File: config.mk
export PLATFORM = ihp-sg13g2
export DESIGN_NAME = axi_wr_req_pack
export DESIGN_NICKNAME = d
export VERILOG_FILES = /design/src/rtl/axi_wr_req_pack.sv
export SDC_FILE = /design/constraint.sdc
export NUM_CORES = 1
export LEC_CHECK = 0
export BUFFER_PORTS_ARGS = -buffer_cell sg13g2_buf_4
export CORE_UTILIZATION = 57
export DETAILED_ROUTE_END_ITERATION = 10
export PLACE_DENSITY = 0.87
export SLEW_MARGIN = 15
export SYNTH_ARGS = -nofsm -noshare
export SYNTH_HDL_FRONTEND = slang
export SYNTH_SLANG_ARGS = --single-unit
File: constraint.sdc
create_clock -name clk -period 19.93 [get_ports clk]
set_input_delay 4.9825 -clock clk [delete_from_list [all_inputs] [get_ports clk]]
set_output_delay 4.9825 -clock clk [all_outputs]
set_load 0.01 [all_outputs]
File: src/rtl/axi_wr_req_pack.sv
// axi_wr_req_pack: collects one AXI write burst (header plus up to
// MAX_BURST_LEN data beats) into a single wide request for a write master.
// One burst buffer only: a new command is taken only after the previous
// packed request has been handed off.
//
// Handshakes: every channel transfers on a cycle where valid and ready are
// both high at the rising clock edge. A valid, once raised, is held with
// stable payload until accepted. Readies here are pure functions of state.
module axi_wr_req_pack #(
    parameter  int MAX_BURST_LEN   = 8,
    localparam int AXI_ID_WIDTH    = 4,
    localparam int AXI_ADDR_WIDTH  = 32,
    localparam int AXI_LEN_WIDTH   = 8,
    localparam int AXI_SIZE_WIDTH  = 3,
    localparam int AXI_BURST_WIDTH = 2,
    localparam int AXI_DATA_WIDTH  = 32
) (
    input  logic                                      clk,
    input  logic                                      rst,
    input  logic                                      cmd_valid,
    output logic                                      cmd_ready,
    input  logic [AXI_ID_WIDTH-1:0]                   cmd_id,
    input  logic [AXI_ADDR_WIDTH-1:0]                 cmd_addr,
    input  logic [AXI_LEN_WIDTH-1:0]                  cmd_len,
    input  logic [AXI_SIZE_WIDTH-1:0]                 cmd_size,
    input  logic [AXI_BURST_WIDTH-1:0]                cmd_burst,
    input  logic                                      beat_valid,
    output logic                                      beat_ready,
    input  logic [AXI_DATA_WIDTH-1:0]                 beat_data,
    input  logic [AXI_DATA_WIDTH/8-1:0]               beat_strb,
    input  logic                                      beat_last,
    output logic                                      user_req_valid,
    input  logic                                      user_req_ready,
    output logic [AXI_ID_WIDTH-1:0]                   user_req_id,
    output logic [AXI_ADDR_WIDTH-1:0]                 user_req_addr,
    output logic [AXI_LEN_WIDTH-1:0]                  user_req_len,
    output logic [AXI_SIZE_WIDTH-1:0]                 user_req_size,
    output logic [AXI_BURST_WIDTH-1:0]                user_req_burst,
    output logic [MAX_BURST_LEN*AXI_DATA_WIDTH-1:0]   user_req_wdata,
    output logic [MAX_BURST_LEN*AXI_DATA_WIDTH/8-1:0] user_req_wstrb,
    output logic                                      pack_err,
    output logic [1:0]                                dbg_state
);

    localparam int CNT_W = $clog2(MAX_BURST_LEN + 1);
    localparam int STRB_W = AXI_DATA_WIDTH / 8;
    localparam logic [AXI_LEN_WIDTH-1:0] MAX_LEN = AXI_LEN_WIDTH'(MAX_BURST_LEN - 1);
    localparam logic [AXI_SIZE_WIDTH-1:0] AXI_SIZE_1_BYTE = '0;
    localparam logic [AXI_BURST_WIDTH-1:0] AXI_BURST_INCR = AXI_BURST_WIDTH'(1);

    typedef enum logic [1:0] {
        IDLE  = 2'd0,
        FILL  = 2'd1,
        ISSUE = 2'd2
    } state_t;

    state_t           state;
    state_t           state_nxt;
    logic [CNT_W-1:0] beat_cnt;
    logic [CNT_W-1:0] len_cnt;
    logic             cmd_fire;
    logic             beat_fire;
    logic             beat_end;
    logic             len_over;

    assign cmd_ready = (state == IDLE);
    assign beat_ready = (state == FILL);
    assign cmd_fire = cmd_valid && cmd_ready;
    assign beat_fire = beat_valid && beat_ready;
    assign len_over = (cmd_len > MAX_LEN);
    // Stored len is already clamped, so it always fits the beat counter.
    assign len_cnt = CNT_W'(user_req_len);
    // A burst closes on its final expected beat or on an early last.
    assign beat_end = beat_fire && ((beat_cnt == len_cnt) || beat_last);
    assign dbg_state = state;

    // State register.
    always_ff @(posedge clk or posedge rst) begin
        if (rst) begin
            state <= IDLE;
        end else begin
            state <= state_nxt;
        end
    end

    // Next-state logic.
    always_comb begin
        state_nxt = state;
        case (state)
            IDLE:    if (cmd_fire) state_nxt = FILL;
            FILL:    if (beat_end) state_nxt = ISSUE;
            ISSUE:   if (user_req_ready) state_nxt = IDLE;
            default: state_nxt = IDLE;
        endcase
    end

    // Registered request valid, tracking the ISSUE state exactly.
    always_ff @(posedge clk or posedge rst) begin
        if (rst) begin
            user_req_valid <= 1'b0;
        end else begin
            user_req_valid <= (state_nxt == ISSUE);
        end
    end

    // Header capture, slot clearing and beat packing.
    always_ff @(posedge clk or posedge rst) begin
        if (rst) begin
            user_req_id    <= '0;
            user_req_addr  <= '0;
            user_req_len   <= '0;
            user_req_size  <= AXI_SIZE_1_BYTE;
            user_req_burst <= AXI_BURST_INCR;
            user_req_wdata <= '0;
            user_req_wstrb <= '0;
            beat_cnt       <= '0;
        end else if (cmd_fire) begin
            user_req_id    <= cmd_id;
            user_req_addr  <= cmd_addr;
            user_req_len   <= len_over ? MAX_LEN : cmd_len;
            user_req_size  <= cmd_size;
            user_req_burst <= cmd_burst;
            user_req_wdata <= '0;
            user_req_wstrb <= '0;
            beat_cnt       <= '0;
        end else if (beat_fire) begin
            user_req_wdata[int'(beat_cnt)*AXI_DATA_WIDTH +: AXI_DATA_WIDTH] <= beat_data;
            user_req_wstrb[int'(beat_cnt)*STRB_W +: STRB_W] <= beat_strb;
            beat_cnt <= beat_cnt + CNT_W'(1);
        end
    end

    // Sticky error: oversize command, or a beat whose last flag disagrees
    // with its position (missing on the final beat, or set early).
    always_ff @(posedge clk or posedge rst) begin
        if (rst) begin
            pack_err <= 1'b0;
        end else if ((cmd_fire && len_over) ||
                     (beat_fire && ((beat_cnt == len_cnt) != beat_last))) begin
            pack_err <= 1'b1;
        end
    end

endmodule

Word-level counts from Yosys, hierarchy flattened --
Cells that the tools add are included.
Storage, ports and cells: register bits 345, bits of input ports 91, output and inout bits 343, word-level logic and storage cells 46
Cells by class: add/subtract/negate cells 3, magnitude comparators 1, equal/unequal tests 5, shift-type cells 4, mux-type cells 13, reductions and logical operators 9
Operators by type and width (number):
- $mux 256 | 2
- $bwmux 256 | 1
- $shift 32x33->256 const A | 1
- $shiftx 32x33->256 | 1
- $mux 32 | 2
- $neg 6->33 | 1
- $neg 9->33 | 1
- $shift 4x33->32 const A | 1
- $shiftx 4x33->32 | 1
- $bwmux 32 | 1
- $gt 8x3->1 const B | 1
- $mux 4 | 2
- $mux 8 | 1
- $mux 2 | 3
- $pmux 2 s3 | 1
- $logic_and 1x1->1 | 5
- $add 4x1->4 const B | 1
- $eq 2x2->1 const B | 2
- $eq 4x4->1 | 1
- $eq 2x1->1 const B | 1
- $logic_not 2->1 | 1
- $logic_or 1x1->1 | 2
- $reduce_bool 2->1 | 1
- $ne 1x1->1 | 1

Longest topological paths before layout --
depth after elaboration 6, gate-level depth with buffers 8

Least setup slack after synthesis --
No wires, ideal clock.
path kind input port to flip-flop, from in beat_valid, to reg user_req_wdata[32], arrival 5.714 ns, required time 19.808 ns, slack 14.095 ns, cell stages on the path 6, path buffers 2, cells stage by stage nand3b_1 > or2_1 > o21ai_1 > buf_8 > buf_16 > mux2_1
On the way: word-level cells in the longest chain between the ends 2
RTL lines:
- start: declaration | line 27 | input logic beat_valid,
- $logic_and 1x1->1 | line 69 | assign beat_fire = beat_valid && beat_ready;
- $reduce_bool 2->1 (no source line)
- end signal: indexed assignment | line 127 | user_req_wdata[int'(beat_cnt)*AXI_DATA_WIDTH +: AXI_DATA_WIDTH] <= beat_data;
- end: declaration | line 39 | output logic [MAX_BURST_LEN*AXI_DATA_WIDTH-1:0] user_req_wdata,
Every way passes these cells. A chain may end at the register's enable or synchronous reset.

Final worst setup path --
from in beat_valid, to reg user_req_wdata[251]
Same word-level chain as after synthesis.

==> results.tsv <==
stage	metric	value	unit
grt	first_global_vias	12300	
final_layout	stdcell_count	1957	
power	ir_drop	0.000770	V
power	power.static_leakage	1060	nW
sta	timing.fmax	140	MHz
power	power_per_cell_area	64.9	nW/um^2
clock_network	cts_root_buf	sg13g2_buf_8	
logic_synthesis	dominantRegCellSynth	sg13g2_dfrbpq_1	
sta	period_share	35.9	%
logic_synthesis	syn_inst	1418	
place	detailedPlace.worstSlack	12.45	ns
clock_network	max-clock-path-buffers	3	
power	seq_power_share	52.3	%
sta	slew_at_the_pin_closest_to_its_max_slew_limit	0.637	ns
logic_synthesis	synth.distinct_cells	27	
power	power.share.combinational	22.1	%
sta	layout_min_cycle_time	7.15	ns
floorplanning	placeableCoreArea	47100	um^2
floorplanning	design.die.area	64500	um^2
logic_synthesis	netlist_area	27300	um^2
power	pwr-share-clk	25.7	%
detailed_routing	wirelength	69.5	mm
power	p_int	1.78	mW
detailed_routing	drt_pass1_iterations	7	
floorplanning	initial_core_utilization	58.0	%
clock_network	cts.repair_timing.setup_buffer_count	0	
place	post-place-cells	1899	
clock_network	postCtsResizedCells	0	
sta	worst_slew_slack_as_a_fraction_of_its_limit	74.6	%
grt	grt_max_degree	9	
hold_path	classification_of_the_worst_slack_hold_path	reg -> reg	
final_layout	area_delta_synth_final	29.3	%
clock_network	cts_sinks	339	
worst_setup_path	critical_path.max_fanout	8	
final_layout	antenna_cell_count	0	
flow_run	timing.max_cap.violations	0	
clock_network	cts.hold.buffers_added	0	
worst_setup_path	r2r_setup_slack	17.25	ns
sta	finalHoldViolations	0	
detailed_routing	wire_per_inst	35.5	um
final_layout	post_route_cells_drive_above_1_share	25.1	%
logic_synthesis	synthDominantAreaCellType	sg13g2_dfrbpq_1	
detailed_routing	vias_per_cell	6.28	
detailed_routing	num_vias	12300	
clock_network	cts_made_buffers	52	
sta	clock-skew-final	0.00913	ns
floorplanning	die_width	254	um
detailed_routing	metal2_length	35.6	mm
power	switchingPower	514	uW
detailed_routing	metal4_layer_wire_length_in_the_routed_design	2.61	mm
logic_synthesis	synth.top_cells.by_area	sg13g2_dfrbpq_1 (61%), sg13g2_nand2_1 (12%), sg13g2_mux2_1 (7.4%)	
final_layout	layout.nets	2044	
power	total_power	2.29	mW
clock_network	clkLatencyLatePin	0.32	ns
worst_setup_path	arrival	7.34	ns
detailed_routing	drt_first_iter_violations	1086	
sta	timing.final.ws_setup	12.78	ns
sta	drv_fanout	0	
detailed_routing	postRouteAntennaNets	0	
place	hpwl_after_detailed_placement	55.0	mm
logic_synthesis	synth_seq_cells	339	
logic_synthesis	ys_seq_area_share	60.8	%
clock_network	cts_tree	built	
logic_synthesis	synthesis.yosys.warnings	1	
place	finalWeightedCongestion	0.598	
logic_synthesis	syn_area_cell	19.3	um^2
grt	gr-total-overflow	0	
status	run_status	finished, final reports clean	
sta	grt_setup_unrepaired	false	
worst_setup_path	crit_required	20.12	ns
floorplanning	floorplan.io_pins	434	
worst_setup_path	crit_path_start_kind	input pin	
floorplanning	core.rowCount	57	
sta	maxSlewViolCount	0	
clock_network	cts.clk_slew.worst_paths	0.03	ns
sta	tns	0	ns
detailed_routing	route.metal3.wl	31.2	mm
sta	final-setup-viol-count	0	
logic_synthesis	synth_top_cell_area_share	60.8	%
place	port_buffers	428	
floorplanning	tap-cell-count	0	
worst_setup_path	cp-end-kind	flop	
grt	groute.usage.overall	13.9	%
power	power.share.switching	22.4	%
worst_setup_path	crit_type	in -> reg	
grt	grt_antenna_before_repair	0	
floorplanning	chipHeight	254	um
grt	global_route_wire_length_before_repair	102	mm
clock_network	cts-htree-levels	3	
detailed_routing	drc	0	
==> layout make-up <==
class | instances | area, um^2
flip-flops and latches | 339 | 16600
tie cells | 5 | 36.3
inverters | 40 | 218
multi-input cells | 889 | 8380
fillers | 1861 | 11700
repair buffers | 626 | 7650
clock buffers | 58 | 2430
==> metal layers <==
metal,GRT usage (%),vias up,share of wire (%)
Metal5,0,-,0.16
Metal4,0.565,8,3.7
Metal3,21.8,381,45
Metal2,34.5,5925,51
Metal1,-,5982,-
==> cell families after synthesis <==
kind of cell | count (synthesis) | synth area share, %
other | 1 | 0.0266
DFF | 339 | 60.8
AOI/OAI and AO/OA | 225 | 7.50
and+or+nand+nor | 544 | 15.3
buffers and inverters | 189 | 8.52
xor gates and xnor gates | 8 | 0.425
muxes | 112 | 7.44
==> flip-flops by register name, indices dropped and copies added (netlist names) <==
signal          cells
user_req_size       3
pack_err            1
dbg_state           2
user_req_addr      32
beat_cnt            4
user_req_wdata    256
user_req_burst      2
user_req_wstrb     32
user_req_len        3
user_req_id         4
==> power by group through the flow <==
| stage | logic (mW) | registers (mW) | clock network (mW) |
|---|---|---|---|
| 2_1_floorplan | 0.246 | 1.23 | 0 |
| 3_5_place_dp | 0.498 | 1.20 | 0 |
| 3_3_place_gp | 0.482 | 1.20 | 0 |
| 6_report | 0.506 | 1.20 | 0.588 |
| 5_1_grt | 0.539 | 1.21 | 0.610 |
| 4_1_cts | 0.505 | 1.20 | 0.587 |
==> metrics by stage <==
step,instance area (um^2),hold WS (ns),utilization (%)
6_report,35300,0.294,75.1
5_1_grt,35300,0.307,75.1
4_1_cts,35300,0.296,75.1
3_5_place_dp,32900,0.288,69.9
3_3_place_gp,32900,0.280,69.9
2_1_floorplan,27300,0.263,-
==> worst paths after layout <==
path,startpoint,endpoint,cells past startpoint
min,user_req_wdata[221],user_req_wdata[221],2
max in group asynchronous,rst,user_req_wdata[189],10
min reg2reg,user_req_wdata[221],user_req_wdata[221],2
max,beat_valid,user_req_wdata[251],11
max reg2reg,dbg_state[1],user_req_wdata[251],10
min in group asynchronous,rst,user_req_wdata[110],2
==> cells in the mapped netlist, types with 4 or more instances <==
library cell and number:
sg13g2_buf_2 21, sg13g2_buf_4 8, sg13g2_buf_1 71, sg13g2_inv_1 40
sg13g2_nor2_1 6, sg13g2_buf_8 43, sg13g2_nand3_1 4, sg13g2_buf_16 6
sg13g2_mux2_1 112, sg13g2_nor3_1 75, sg13g2_xor2_1 5, sg13g2_dfrbpq_1 339
sg13g2_o21ai_1 222, sg13g2_nand2_1 441
==> cell usage in the layout (no fill, tap or decap), types with 2 or more instances in the layout <==
cell | synthesis | layout
sg13g2_a21o_1 | 2 | 2
sg13g2_buf_1 | 71 | 198
sg13g2_buf_16 | 6 | 49
sg13g2_buf_4 | 8 | 428
sg13g2_buf_8 | 43 | 9
sg13g2_dfrbpq_1 | 339 | 339
sg13g2_inv_1 | 40 | 40
sg13g2_mux2_1 | 112 | 112
sg13g2_nand2_1 | 441 | 441
sg13g2_nand2b_1 | 3 | 3
sg13g2_nand3_1 | 4 | 4
sg13g2_nand3b_1 | 2 | 2
sg13g2_nor2_1 | 6 | 6
sg13g2_nor3_1 | 75 | 75
sg13g2_nor4_1 | 3 | 3
sg13g2_nor4_2 | 3 | 3
sg13g2_o21ai_1 | 222 | 222
sg13g2_or2_1 | 3 | 3
sg13g2_tielo | 1 | 5
sg13g2_xnor2_1 | 3 | 3
sg13g2_xor2_1 | 5 | 5
==> worst max-delay path, stage by stage <==
cell and delay (ns):
sg13g2_buf_4 0.07, sg13g2_nand3b_1 0.29, sg13g2_nor4_1 0.61, sg13g2_buf_1 0.25, sg13g2_buf_1 0.18, sg13g2_buf_1 0.20, sg13g2_buf_1 0.21, sg13g2_buf_1 0.19
sg13g2_buf_1 0.19, sg13g2_nand2_1 0.10, sg13g2_o21ai_1 0.05
Power figures use the tool's default switching activity.
